### config.mk
export PLATFORM = asap7
export DESIGN_NAME = snap_capture_ctrl
export DESIGN_NICKNAME = d
export VERILOG_FILES = /design/src/rtl/snap_capture_ctrl.sv
export SDC_FILE = /design/constraint.sdc
export NUM_CORES = 1
export LEC_CHECK = 0
export ABC_AREA = 1
export BUFFER_PORTS_ARGS = -buffer_cell BUFx4_ASAP7_75t_R
export CAP_MARGIN = 20
export CORE_MARGIN = 3
export CORE_UTILIZATION = 24
export CORNER = TC
export CTS_CLUSTER_SIZE = 30
export DETAILED_ROUTE_END_ITERATION = 10
export HOLD_SLACK_MARGIN = 3.0
export PLACE_DENSITY_LB_ADDON = 0.12
export REMOVE_ABC_BUFFERS = 1
export SYNTH_ARGS = -nofsm -noshare
export SYNTH_HDL_FRONTEND = slang
export SYNTH_SLANG_ARGS = --single-unit
### constraint.sdc
# times in ps, capacitances in fF
create_clock -name OPB_Clk -period 240 [get_ports OPB_Clk]
set_input_delay 12 -clock OPB_Clk [delete_from_list [all_inputs] [get_ports OPB_Clk]]
set_output_delay 12 -clock OPB_Clk [all_outputs]
set_load 1 [all_outputs]
### src/rtl/snap_capture_ctrl.sv
// Snapshot capture sequencer: writes din into a 2^ADDR_W-deep BRAM
// under software control, in one-shot or circular mode.
module snap_capture_ctrl #(
  parameter int ADDR_W = 11,
  parameter int DATA_W = 64
) (
  input  logic              OPB_Clk,
  input  logic              OPB_Rst,
  input  logic [31:0]       ctrl,
  input  logic [DATA_W-1:0] din,
  input  logic              din_valid,
  input  logic              trig,
  output logic [ADDR_W-1:0] bram_addr,
  output logic [DATA_W-1:0] bram_data,
  output logic              bram_we,
  output logic [31:0]       status
);

  typedef enum logic [1:0] {
    IDLE,
    ARMED,
    CAPTURE,
    DONE
  } state_t;

  localparam logic [ADDR_W-1:0] A_ONE = ADDR_W'(1);
  localparam logic [ADDR_W:0]   C_ONE = (ADDR_W+1)'(1);

  state_t            state_q, state_d;
  logic              en_q;
  logic [ADDR_W:0]   cnt_q, cnt_d;
  logic              wrap_q, wrap_d;
  logic [31:0]       status_d;
  logic              en_rise, en_fall;
  logic              qual, start, wr, last, circ;
  logic              unused_ctrl;

  assign en_rise = ctrl[0] & ~en_q;
  assign en_fall = ~ctrl[0] & en_q;
  assign start   = ctrl[1] ? trig : 1'b1;
  assign qual    = ctrl[2] ? din_valid : 1'b1;
  assign circ    = ctrl[3];
  assign last    = &cnt_q[ADDR_W-1:0];
  assign unused_ctrl = ^ctrl[31:4];

  always_comb begin
    state_d = state_q;
    cnt_d   = cnt_q;
    wrap_d  = wrap_q;
    wr      = 1'b0;
    unique case (state_q)
      IDLE: begin
        if (en_rise) begin
          state_d = ARMED;
          cnt_d   = '0;
          wrap_d  = 1'b0;
        end
      end
      ARMED: begin
        if (en_fall) begin
          state_d = IDLE;
          cnt_d   = '0;
          wrap_d  = 1'b0;
        end else if (start) begin
          state_d = CAPTURE;
          wr      = qual;
        end
      end
      CAPTURE: begin
        wr = qual;
        if (en_fall) state_d = DONE;
      end
      DONE: begin
        if (en_rise) begin
          state_d = ARMED;
          cnt_d   = '0;
          wrap_d  = 1'b0;
        end
      end
    endcase
    // Circular keeps count as the next address; one-shot counts to 2^ADDR_W.
    if (wr) begin
      if (circ) begin
        cnt_d = {1'b0, cnt_q[ADDR_W-1:0] + A_ONE};
        if (last) wrap_d = 1'b1;
      end else begin
        cnt_d = cnt_q + C_ONE;
        if (last) state_d = DONE;
      end
    end
  end

  always_comb begin
    status_d             = '0;
    status_d[31]         = (state_d == DONE);
    status_d[30]         = (state_d == ARMED) || (state_d == CAPTURE);
    status_d[29]         = wrap_d;
    status_d[ADDR_W:0]   = cnt_d;
  end

  always_ff @(posedge OPB_Clk) begin
    if (OPB_Rst) begin
      state_q   <= IDLE;
      en_q      <= ctrl[0];
      cnt_q     <= '0;
      wrap_q    <= 1'b0;
      bram_addr <= '0;
      bram_data <= '0;
      bram_we   <= 1'b0;
      status    <= '0;
    end else begin
      state_q <= state_d;
      en_q    <= ctrl[0];
      cnt_q   <= cnt_d;
      wrap_q  <= wrap_d;
      bram_we <= wr;
      status  <= status_d;
      if (wr) begin
        bram_addr <= cnt_q[ADDR_W-1:0];
        bram_data <= din;
      end
    end
  end

endmodule

Word-level counts from Yosys, hierarchy flattened --
Cells that the tools add are included.
Storage, ports and cells: input port bits 100, output and inout port bits 108, flip-flop bits (word level) 124
Cells by class: equal/unequal tests 6, multiplexer cells 24, add/sub/neg operators 2, reductions and logical operators 4, bitwise logic cells 4
Operators with widths (number):
- $mux W12 | 4
- $pmux W12 S2 | 1
- $mux W2 | 7
- $add A12 B1 Y12 const B | 1
- $add A11 B1 Y11 const B | 1
- $reduce_and A11 Y1 | 1
- $mux W1 | 9
- $eq A2 B2 Y1 const B | 4
- $pmux W2 S3 | 1
- $eq A2 B1 Y1 const B | 2
- $pmux W1 S2 | 2
- $and A1 B1 Y1 | 2
- $logic_not A2 Y1 | 1
- $not A1 Y1 | 2
- $reduce_or A2 Y1 | 1
- $logic_or A1 B1 Y1 | 1

Depth between registers and ports, before layout --
Gate-level depths: netlist (run 1).
depth in word-level cells 9, depth in mapped cells 9, depth with buffers taken out 8

Worst setup path after synthesis (run 1) --
No wires, ideal clock.
path type register to register, from register, netlist name status[0], to register status[7], arrival time 217.7 ps, path slack 1.1 ps, library setup time 21.2 ps, clock period less this slack 238.9 ps, stages on the path, launching flop included 8, path through DFFHQNx1 NOR2x2 NAND3x2 INVx1 NAND2x1 AND2x2 OAI21x1 AOI21x1
RTL lines:
- end signal: assignment | line 117 | status <= status_d;
- end: declaration | line 16 | output logic [31:0] status

Final worst setup path (run 1) --
from register state_q[0], to register bram_data[4]
On the way: cells in the longest elaborated chain, start to end 2, elaborated cells on any way between the ends 3, those cells by class eq/ne (2); mux (1)
RTL lines:
- start: declaration | line 29 | state_t state_q, state_d;
- start signal: assignment | line 112 | state_q <= state_d;
- $eq A2 B2 Y1 / $eq A2 B1 Y1 (equally long branches) | line 51 | unique case (state_q)
- $pmux W1 S2 * | line 51
- end signal: assignment | line 120 | bram_data <= din;
- end: declaration | line 14 | output logic [DATA_W-1:0] bram_data,
Every way passes the cells marked *; elsewhere a longest branch is shown, timed or not. A chain may end at the register's enable or synchronous reset.

==> metrics.md, run 1 <==
| Metric | Value |
|---|---|
| DP Cell Count | `773` |
| Crit path time final | `243.0 ps` |
| CP Data Required Time | `294 ps` |
| Outcome | `complete, but fails checks` |
| All-layer global routing usage | `5.060%` |
| CTS tree | `done` |
| Most numerous cell on the critical path | `OA21x2` |
| Setup Viol. Count Final | `37` |
| Rel. slew slack | `47.37%` |
| CTS Sinks | `94` |
| DIE HEIGHT | `22.02 microns` |
| TritonCTS Buffers | `9` |
| TNS Setup | `-52.86 ps` |
| Max stage delay cell, worst path | `DFFHQNx1` |
| Post-placement setup slack | `-18.54 ps` |
| HP Class | `in -> reg` |
| Reported max-cap violation count | `0` |
| Fin Hold WS | `8.106 ps` |
| Top cell family by delay on the critical path | `flip-flops` |
| Register area share after synthesis | `44.48%` |
| Ys Warns | `1` |
| ANT nets after route | `0` |
| Tot Pwr | `1.527 mW` |
| Placed cell areas | `81.76 sq um` |
| Simple-gate portion of the synthesized area | `10.69%` |
| Count of different cell masters after synthesis | `29` |
| Area Growth Syn to Fin | `61.89%` |
| # diodes | `0` |
| Cell with the most instances after synthesis | `OA21x2` |
| Detailed Route WL | `2087 microns` |
| First-pass GRT wire length | `3066 microns` |
| Floorplan Core Area | `250.3 sq um` |
| P per Cell Area | `15,300 mW/mm^2` |
| # fillers | `1,223` |
| Worst skew pair latency | `67 ps` |
| Adder-Cell Fraction of Synth Area | `0%` |
| Worst path bufs/invs | `3` |
| Compound-Gate Fraction of Synth Area | `30.47%` |
| Hold Fails Final Rpt | `0` |
| Starting Density | `24.62%` |
| Ranking of synthesized cells by area | `DFFHQNx1 (44%), OA21x2 (25%), INVx1 (7.4%), BUFx2 (3.3%), AOI21x1 (3.0%)` |
| Syn_area_per_cell | `0.1250 sq um` |
| Largest family of logic cells by synthesized area | `compound AO/OA/AOI/OAI gates` |
| Via count | `5,440` |
| Static Leak | `108.3 nW` |
| Die area | `485.1 sq um` |
| Synth cell count leaders | `OA21x2 (152), INVx1 (104), DFFHQNx1 (94)` |
| # IOs | `208` |
| Slew @ Worst Pin | `168.4 ps` |
| Port-buffer cells | `162` |
| Clock root buffer | `BUFx4` |
| Worst-path maximum fanout | `18` |
| Crit Path Category | `reg -> reg` |
| Drt first pass iters | `4` |
| Yosys top cell area share | `44.48%` |
| #FFs+latches synth | `94` |
| Post-layout nets | `960` |
| Max incr delay on CP | `71 ps` |
| Worst path arrival time | `297 ps` |
| Grt ovf | `0` |
| Mapped Cells | `493` |
| Residual DRC | `0` |
| RSZ-0062 raised after global routing | `yes` |
| H-tree Lvls | `3` |
| Main synth FF type | `DFFHQNx1` |
| Largest net degree at the start of global routing | `82` |
| Post-synth top area cell | `DFFHQNx1` |
| Mapped Area | `61.63 sq um` |
| Vias in the first global route | `5,434` |
| Failing checks | `negative setup slack` |
| Fraction of layout cells with a size suffix above 1 | `67.63%` |
| Core Rows | `58` |
| Slew Limit Fails | `0` |
| Final worst path period share | `101.2%` |
| Area of the multi-input gates | `26.14 sq um` |
| Final RePlAce weighted congestion | `0.5015` |
| Die span in x | `22.02 microns` |
| Final setup margin | `-2.970 ps` |
| CTS Buffer Depth | `2` |
| WL per Instance | `2.127 microns` |
| Worst-path clk slew | `30 ps` |
| Post-Layout Cell Count | `981` |
| Final Util | `39.86%` |
| DRT iter0 DRCs | `65` |
| Clock skew | `4.957 ps` |
| Seq. cell area | `27.41 sq um` |
| VDD IR max | `4.431 mV` |
| Area share of xor/xnor cells in the synthesized design | `0.2602%` |
| Design Area, Final | `99.77 sq um` |
| Max Clock Freq | `4116 MHz` |
| Endpoint type of the worst setup path | `register` |
| Critical Path Source Type | `register` |
| Crit-path cells | `AND2x4 -> INVx3 -> AOI21x1 -> BUFx6f -> BUFx10 -> OA21x2 -> OA21x2` |
| Hpwl dp | `1530 microns` |
| Fraction of registers with async set/reset | `0%` |
| Via-to-Cell Ratio | `5.545` |
[power by group]
group | total, mW | internal (mW) | leakage, nW | switching, mW
sequential | 0.602 | 0.582 | 20.9 | 0.0200
combinational | 0.613 | 0.364 | 84.8 | 0.249
clock | 0.311 | 0.145 | 2.61 | 0.167
[routing by layer]
metal / wire length [microns] / global-route usage (%) / vias up
M1: - / - / 2240
M2: 813 / 10.33 / 2827
M3: 871 / 9.186 / 257
M4: 246 / 3.093 / 114
M5: 155 / 2.323 / 2
M6: 0 / 0 / 0
M7: 0 / 0 / -
[cell families after synthesis]
group	count (synthesis)
buf+inv	155
compound gates	180
xor+xnor	1
flops	94
simple gates	62
other cells	1
[registers in the layout (all words and copies together), names as in the netlist]
register	cells
en_q	1
bram_addr	11
bram_we	1
status	15
bram_data	64
state_q	2
[cell usage in the layout (no fill, tap or decap), types with 2 or more instances in the layout]
master	n
OAI21x1	4
NAND2x1	19
NOR2x1	11
AND2x2	5
BUFx3	25
AOI21x1	16
OR3x1	5
TIELOx1	17
BUFx2	181
INVx1	102
DFFHQNx1	94
BUFx10	4
INVx3	3
NAND3x1	2
OA21x2	153
BUFx4	171
BUFx6f	8
AND2x4	2
NOR2x2	6
BUFx4f	3
AO21x1	4
BUFx12f	5
NAND2x2	6
NAND3x2	2
INVx2	5
AOI22x1	2
[area by class of cell]
cell class,count,share of cell area [%]
clock buffers,13,1.754
flip-flops and latches,94,27.47
tie cells,17,0.7453
clock inverters,3,0.2630
well taps,116,3.390
repair buffers,385,35.25
multi-input cells,244,26.20
inverters,109,4.925
[repair_timing]
action	in CTS	in global routing
hold buffers	160	20
setup endpoints to repair	89	89
pin swaps	8	11
setup buffers	5	3
resized for setup	25	10
endpoints found under the hold margin	76	20
cloned	4	0
[worst paths after layout]
path,startpoint,end,slack (ps),cells past startpoint
max reg2reg,state_q[0]$_SDFF_PP0_,bram_data[4]$_SDFFE_PP0P_,-3,7
min,din[63],bram_data[63]$_SDFFE_PP0P_,8,4
max,state_q[0]$_SDFF_PP0_,bram_data[4]$_SDFFE_PP0P_,-3,7
min reg2reg,bram_addr[10]$_SDFFE_PP0P_,bram_addr[10]$_SDFFE_PP0P_,67,2
[tightest hold or removal path: cells and delay by family]
| kind | cells | cell delay (ps) |
|---|---|---|
| AO/OA/AOI/OAI | 1 | 23 |
| buffers and inverters | 3 | 57 |
Note: power is estimated with default switching activity, not from simulation.
==> run 2: changes to the inputs <==
Clock period 240 ps to 220 ps, I/O delays scaled along.
==> run 2 against run 1 <==
  * The flow still finishes with violations (negative setup slack)
  * Combinational power is 14% higher
  * Critical path depth is 1 higher
  * Routed wire length is 4.4% higher
  * Utilization is 1.7 points higher
  * Sequential share of layout area is 1.1 points lower
  * Sequential power is 9.1% higher
  * Clock power is 46% higher
  * Cell count is 3.6% higher
  * Power is 19% higher
  * Largest cell class unchanged
==> metrics.md, run 2 (synthesis gave the netlist of run 1 again) <==
| Metric | Value |
|---|---|
| Outcome | `complete, but fails checks` |
| Failing checks | `negative setup slack` |
| Rel. slew slack | `65.78%` |
| Port-buffer cells | `162` |
| Residual DRC | `0` |
| # fillers | `1,282` |
| Part of the power in the clock network | `25.1%` |
| Slew @ Worst Pin | `109.5 ps` |
| HP Class | `in -> reg` |
| Crit-path cells | `INVx4 -> AND2x4 -> INVx3 -> AOI21x1 -> BUFx6f -> BUFx6f -> OA21x2 -> OA21x2` |
| CP endpoint | `bram_data[1]$_SDFFE_PP0P_` |
| Hold Fails Final Rpt | `0` |
| Crit path time final | `250.1 ps` |
| Comb pwr share | `38.6%` |
| Worst skew pair latency | `67 ps` |
| CP Data Required Time | `275 ps` |
| Grt ovf | `0` |
| Final setup margin | `-30.05 ps` |
| RSZ-0062 raised after global routing | `yes` |
| Seq. cell area | `27.41 sq um` |
| CP Launch Point | `state_q[1]$_SDFF_PP0_` |
| Net switching power | `0.4931 mW` |
| Clock root buffer | `BUFx4` |
| TritonCTS Buffers | `9` |
| Commonest non-fill, non-tap cell in the layout | `BUFx2` |
| Crit Path Category | `reg -> reg` |
| Most frequent cells in the layout | `BUFx2 (201), BUFx4 (171), OA21x2 (153), INVx1 (101), DFFHQNx1 (94)` |
| Reg with most FFs | `bram_data` |
| Clock skew | `4.285 ps` |
| H-tree Lvls | `3` |
| Die area | `485.1 sq um` |
| Drt first pass iters | `4` |
| CTS Buffer Depth | `2` |
| Placed cell areas | `82.61 sq um` |
| P per Cell Area | `17,400 mW/mm^2` |
| DRT iter0 DRCs | `39` |
| Largest net degree at the start of global routing | `52` |
| ANT nets after route | `0` |
| Design Area, Final | `104.1 sq um` |
| Final RePlAce weighted congestion | `0.5052` |
| R2R Path End | `bram_data[1]$_SDFFE_PP0P_` |
| Flop pwr share | `36.3%` |
| FF-to-FF Start | `state_q[1]$_SDFF_PP0_` |
| Post-Layout Cell Count | `1,016` |
| Post-layout nets | `995` |
| Reported max-cap violation count | `0` |
| Die span in x | `22.02 microns` |
| Slew Limit Fails | `0` |
| Pint | `1.318 mW` |
| Worst-path maximum fanout | `12` |
| Worst path arrival time | `305 ps` |
| # diodes | `0` |
| Max incr delay on CP | `64 ps` |
| Starting Density | `24.62%` |
| Core Rows | `58` |
| Hpwl dp | `1530 microns` |
| WL per Instance | `2.144 microns` |
| First-pass GRT wire length | `3128 microns` |
| Max reg flops | `64` |
| Fraction of layout cells with a size suffix above 1 | `68.67%` |
| Vias in the first global route | `5,379` |
| Post-placement setup slack | `-36.70 ps` |
| All-layer global routing usage | `5.182%` |
| Worst-path clk slew | `29 ps` |
| DIE HEIGHT | `22.02 microns` |
| Worst R2R Path Depth | `8` |
| Static Leak | `116.1 nW` |
| Critical Path Source Type | `register` |
| Flop-to-flop setup slack | `-30 ps` |
| CTS Sinks | `94` |
| Via-to-Cell Ratio | `5.485` |
| Setup Viol. Count Final | `93` |
| Max stage delay cell, worst path | `DFFHQNx1` |
| Final worst path period share | `113.7%` |
| CTS tree | `done` |
| Top Registers | `bram_data (64), status (15), bram_addr (11)` |
| Area of the multi-input gates | `25.95 sq um` |
| Detailed Route WL | `2178 microns` |
| VDD IR max | `5.818 mV` |
| DP Cell Count | `780` |
| Max Clock Freq | `3999 MHz` |
| Via count | `5,573` |
| Area Growth Syn to Fin | `68.91%` |
| # IOs | `208` |
| Switching part of the total | `27.23%` |
| Endpoint type of the worst setup path | `register` |
| Floorplan Core Area | `250.3 sq um` |
-- run 2: cell count changes in the layout (fill, tap and decap cells not counted), moves of 2 or more --
| cell | previous run | this run |
|---|---|---|
| BUFx3 | 25 | 37 |
| BUFx10 | 4 | 0 |
| BUFx24 | 1 | 4 |
| BUFx2 | 181 | 201 |
| BUFx6f | 8 | 6 |
| INVx3 | 3 | 1 |
| BUFx12f | 5 | 12 |
-- run 2: final cells by class --
type                    count  area share [%]
well taps                 116           3.249
tie cells                  17          0.7143
flip-flops and latches     94           26.33
clock buffers              14           2.633
inverters                 109           4.734
clock inverters             2          0.2101
repair buffers            420           37.20
multi-input cells         244           24.93
-- run 2: metal layers --
metal,vias up,global-route usage (%),routed length (microns)
M6,0,0,0
M7,-,0,0
M1,2311,-,-
M4,98,3.372,256
M5,0,2.143,152
M2,2895,10.60,856
M3,269,9.405,912
-- run 2: stage by stage --
| stage | hold slack, ps | total power [mW] | TNS (ps) | utilization (%) |
|---|---|---|---|---|
| 2_1_floorplan | 0.3942 | 1.011 | -17519 | - |
| 3_3_place_gp | 25.39 | 1.249 | -2295 | 33.00 |
| 3_5_place_dp | 25.65 | 1.252 | -2463 | 33.00 |
| 4_1_cts | 1.150 | 1.799 | -2080 | 39.99 |
| 5_1_grt | 8.520 | 1.882 | -3022 | 41.59 |
| 6_report | 9.657 | 1.811 | -2301 | 41.59 |
-- run 2: power groups by stage --
stage | Clock (mW) | Sequential (mW) | Combinational [mW]
2_1_floorplan | 0 | 0.680 | 0.331
3_3_place_gp | 0 | 0.681 | 0.567
3_5_place_dp | 0 | 0.681 | 0.571
4_1_cts | 0.467 | 0.657 | 0.675
5_1_grt | 0.482 | 0.660 | 0.740
6_report | 0.455 | 0.657 | 0.699
-- run 2: worst min path at each step --
stage / from / to / slack [ps] / cells past startpoint
4_1_cts: din[22] / bram_data[22]$_SDFFE_PP0P_ / 1 / 4
5_1_grt: ctrl[1] / status[30]$_SDFF_PP0_ / 9 / 6
3_3_place_gp: ctrl[0] / en_q$_DFF_P_ / 25 / 1
6_report: ctrl[1] / status[30]$_SDFF_PP0_ / 10 / 6
2_1_floorplan: ctrl[0] / en_q$_DFF_P_ / 0.4 / 0
3_5_place_dp: ctrl[0] / en_q$_DFF_P_ / 26 / 1
-- run 2: critical path: cells and delay by family, from the launching register on --
| kind | cells | cell delay, ps |
|---|---|---|
| and+or+nand+nor | 1 | 25 |
| buffers and inverters | 4 | 83 |
| DFF | 1 | 64 |
| AOI/OAI and AO/OA | 3 | 59 |
-- run 2: repair_timing --
action	CTS	global route
gates cloned	6	3
pin swaps	32	7
hold buffers	162	38
setup buffers	5	6
gates resized for setup	25	10
setup endpoints to repair	93	94
hold endpoints to repair	75	38
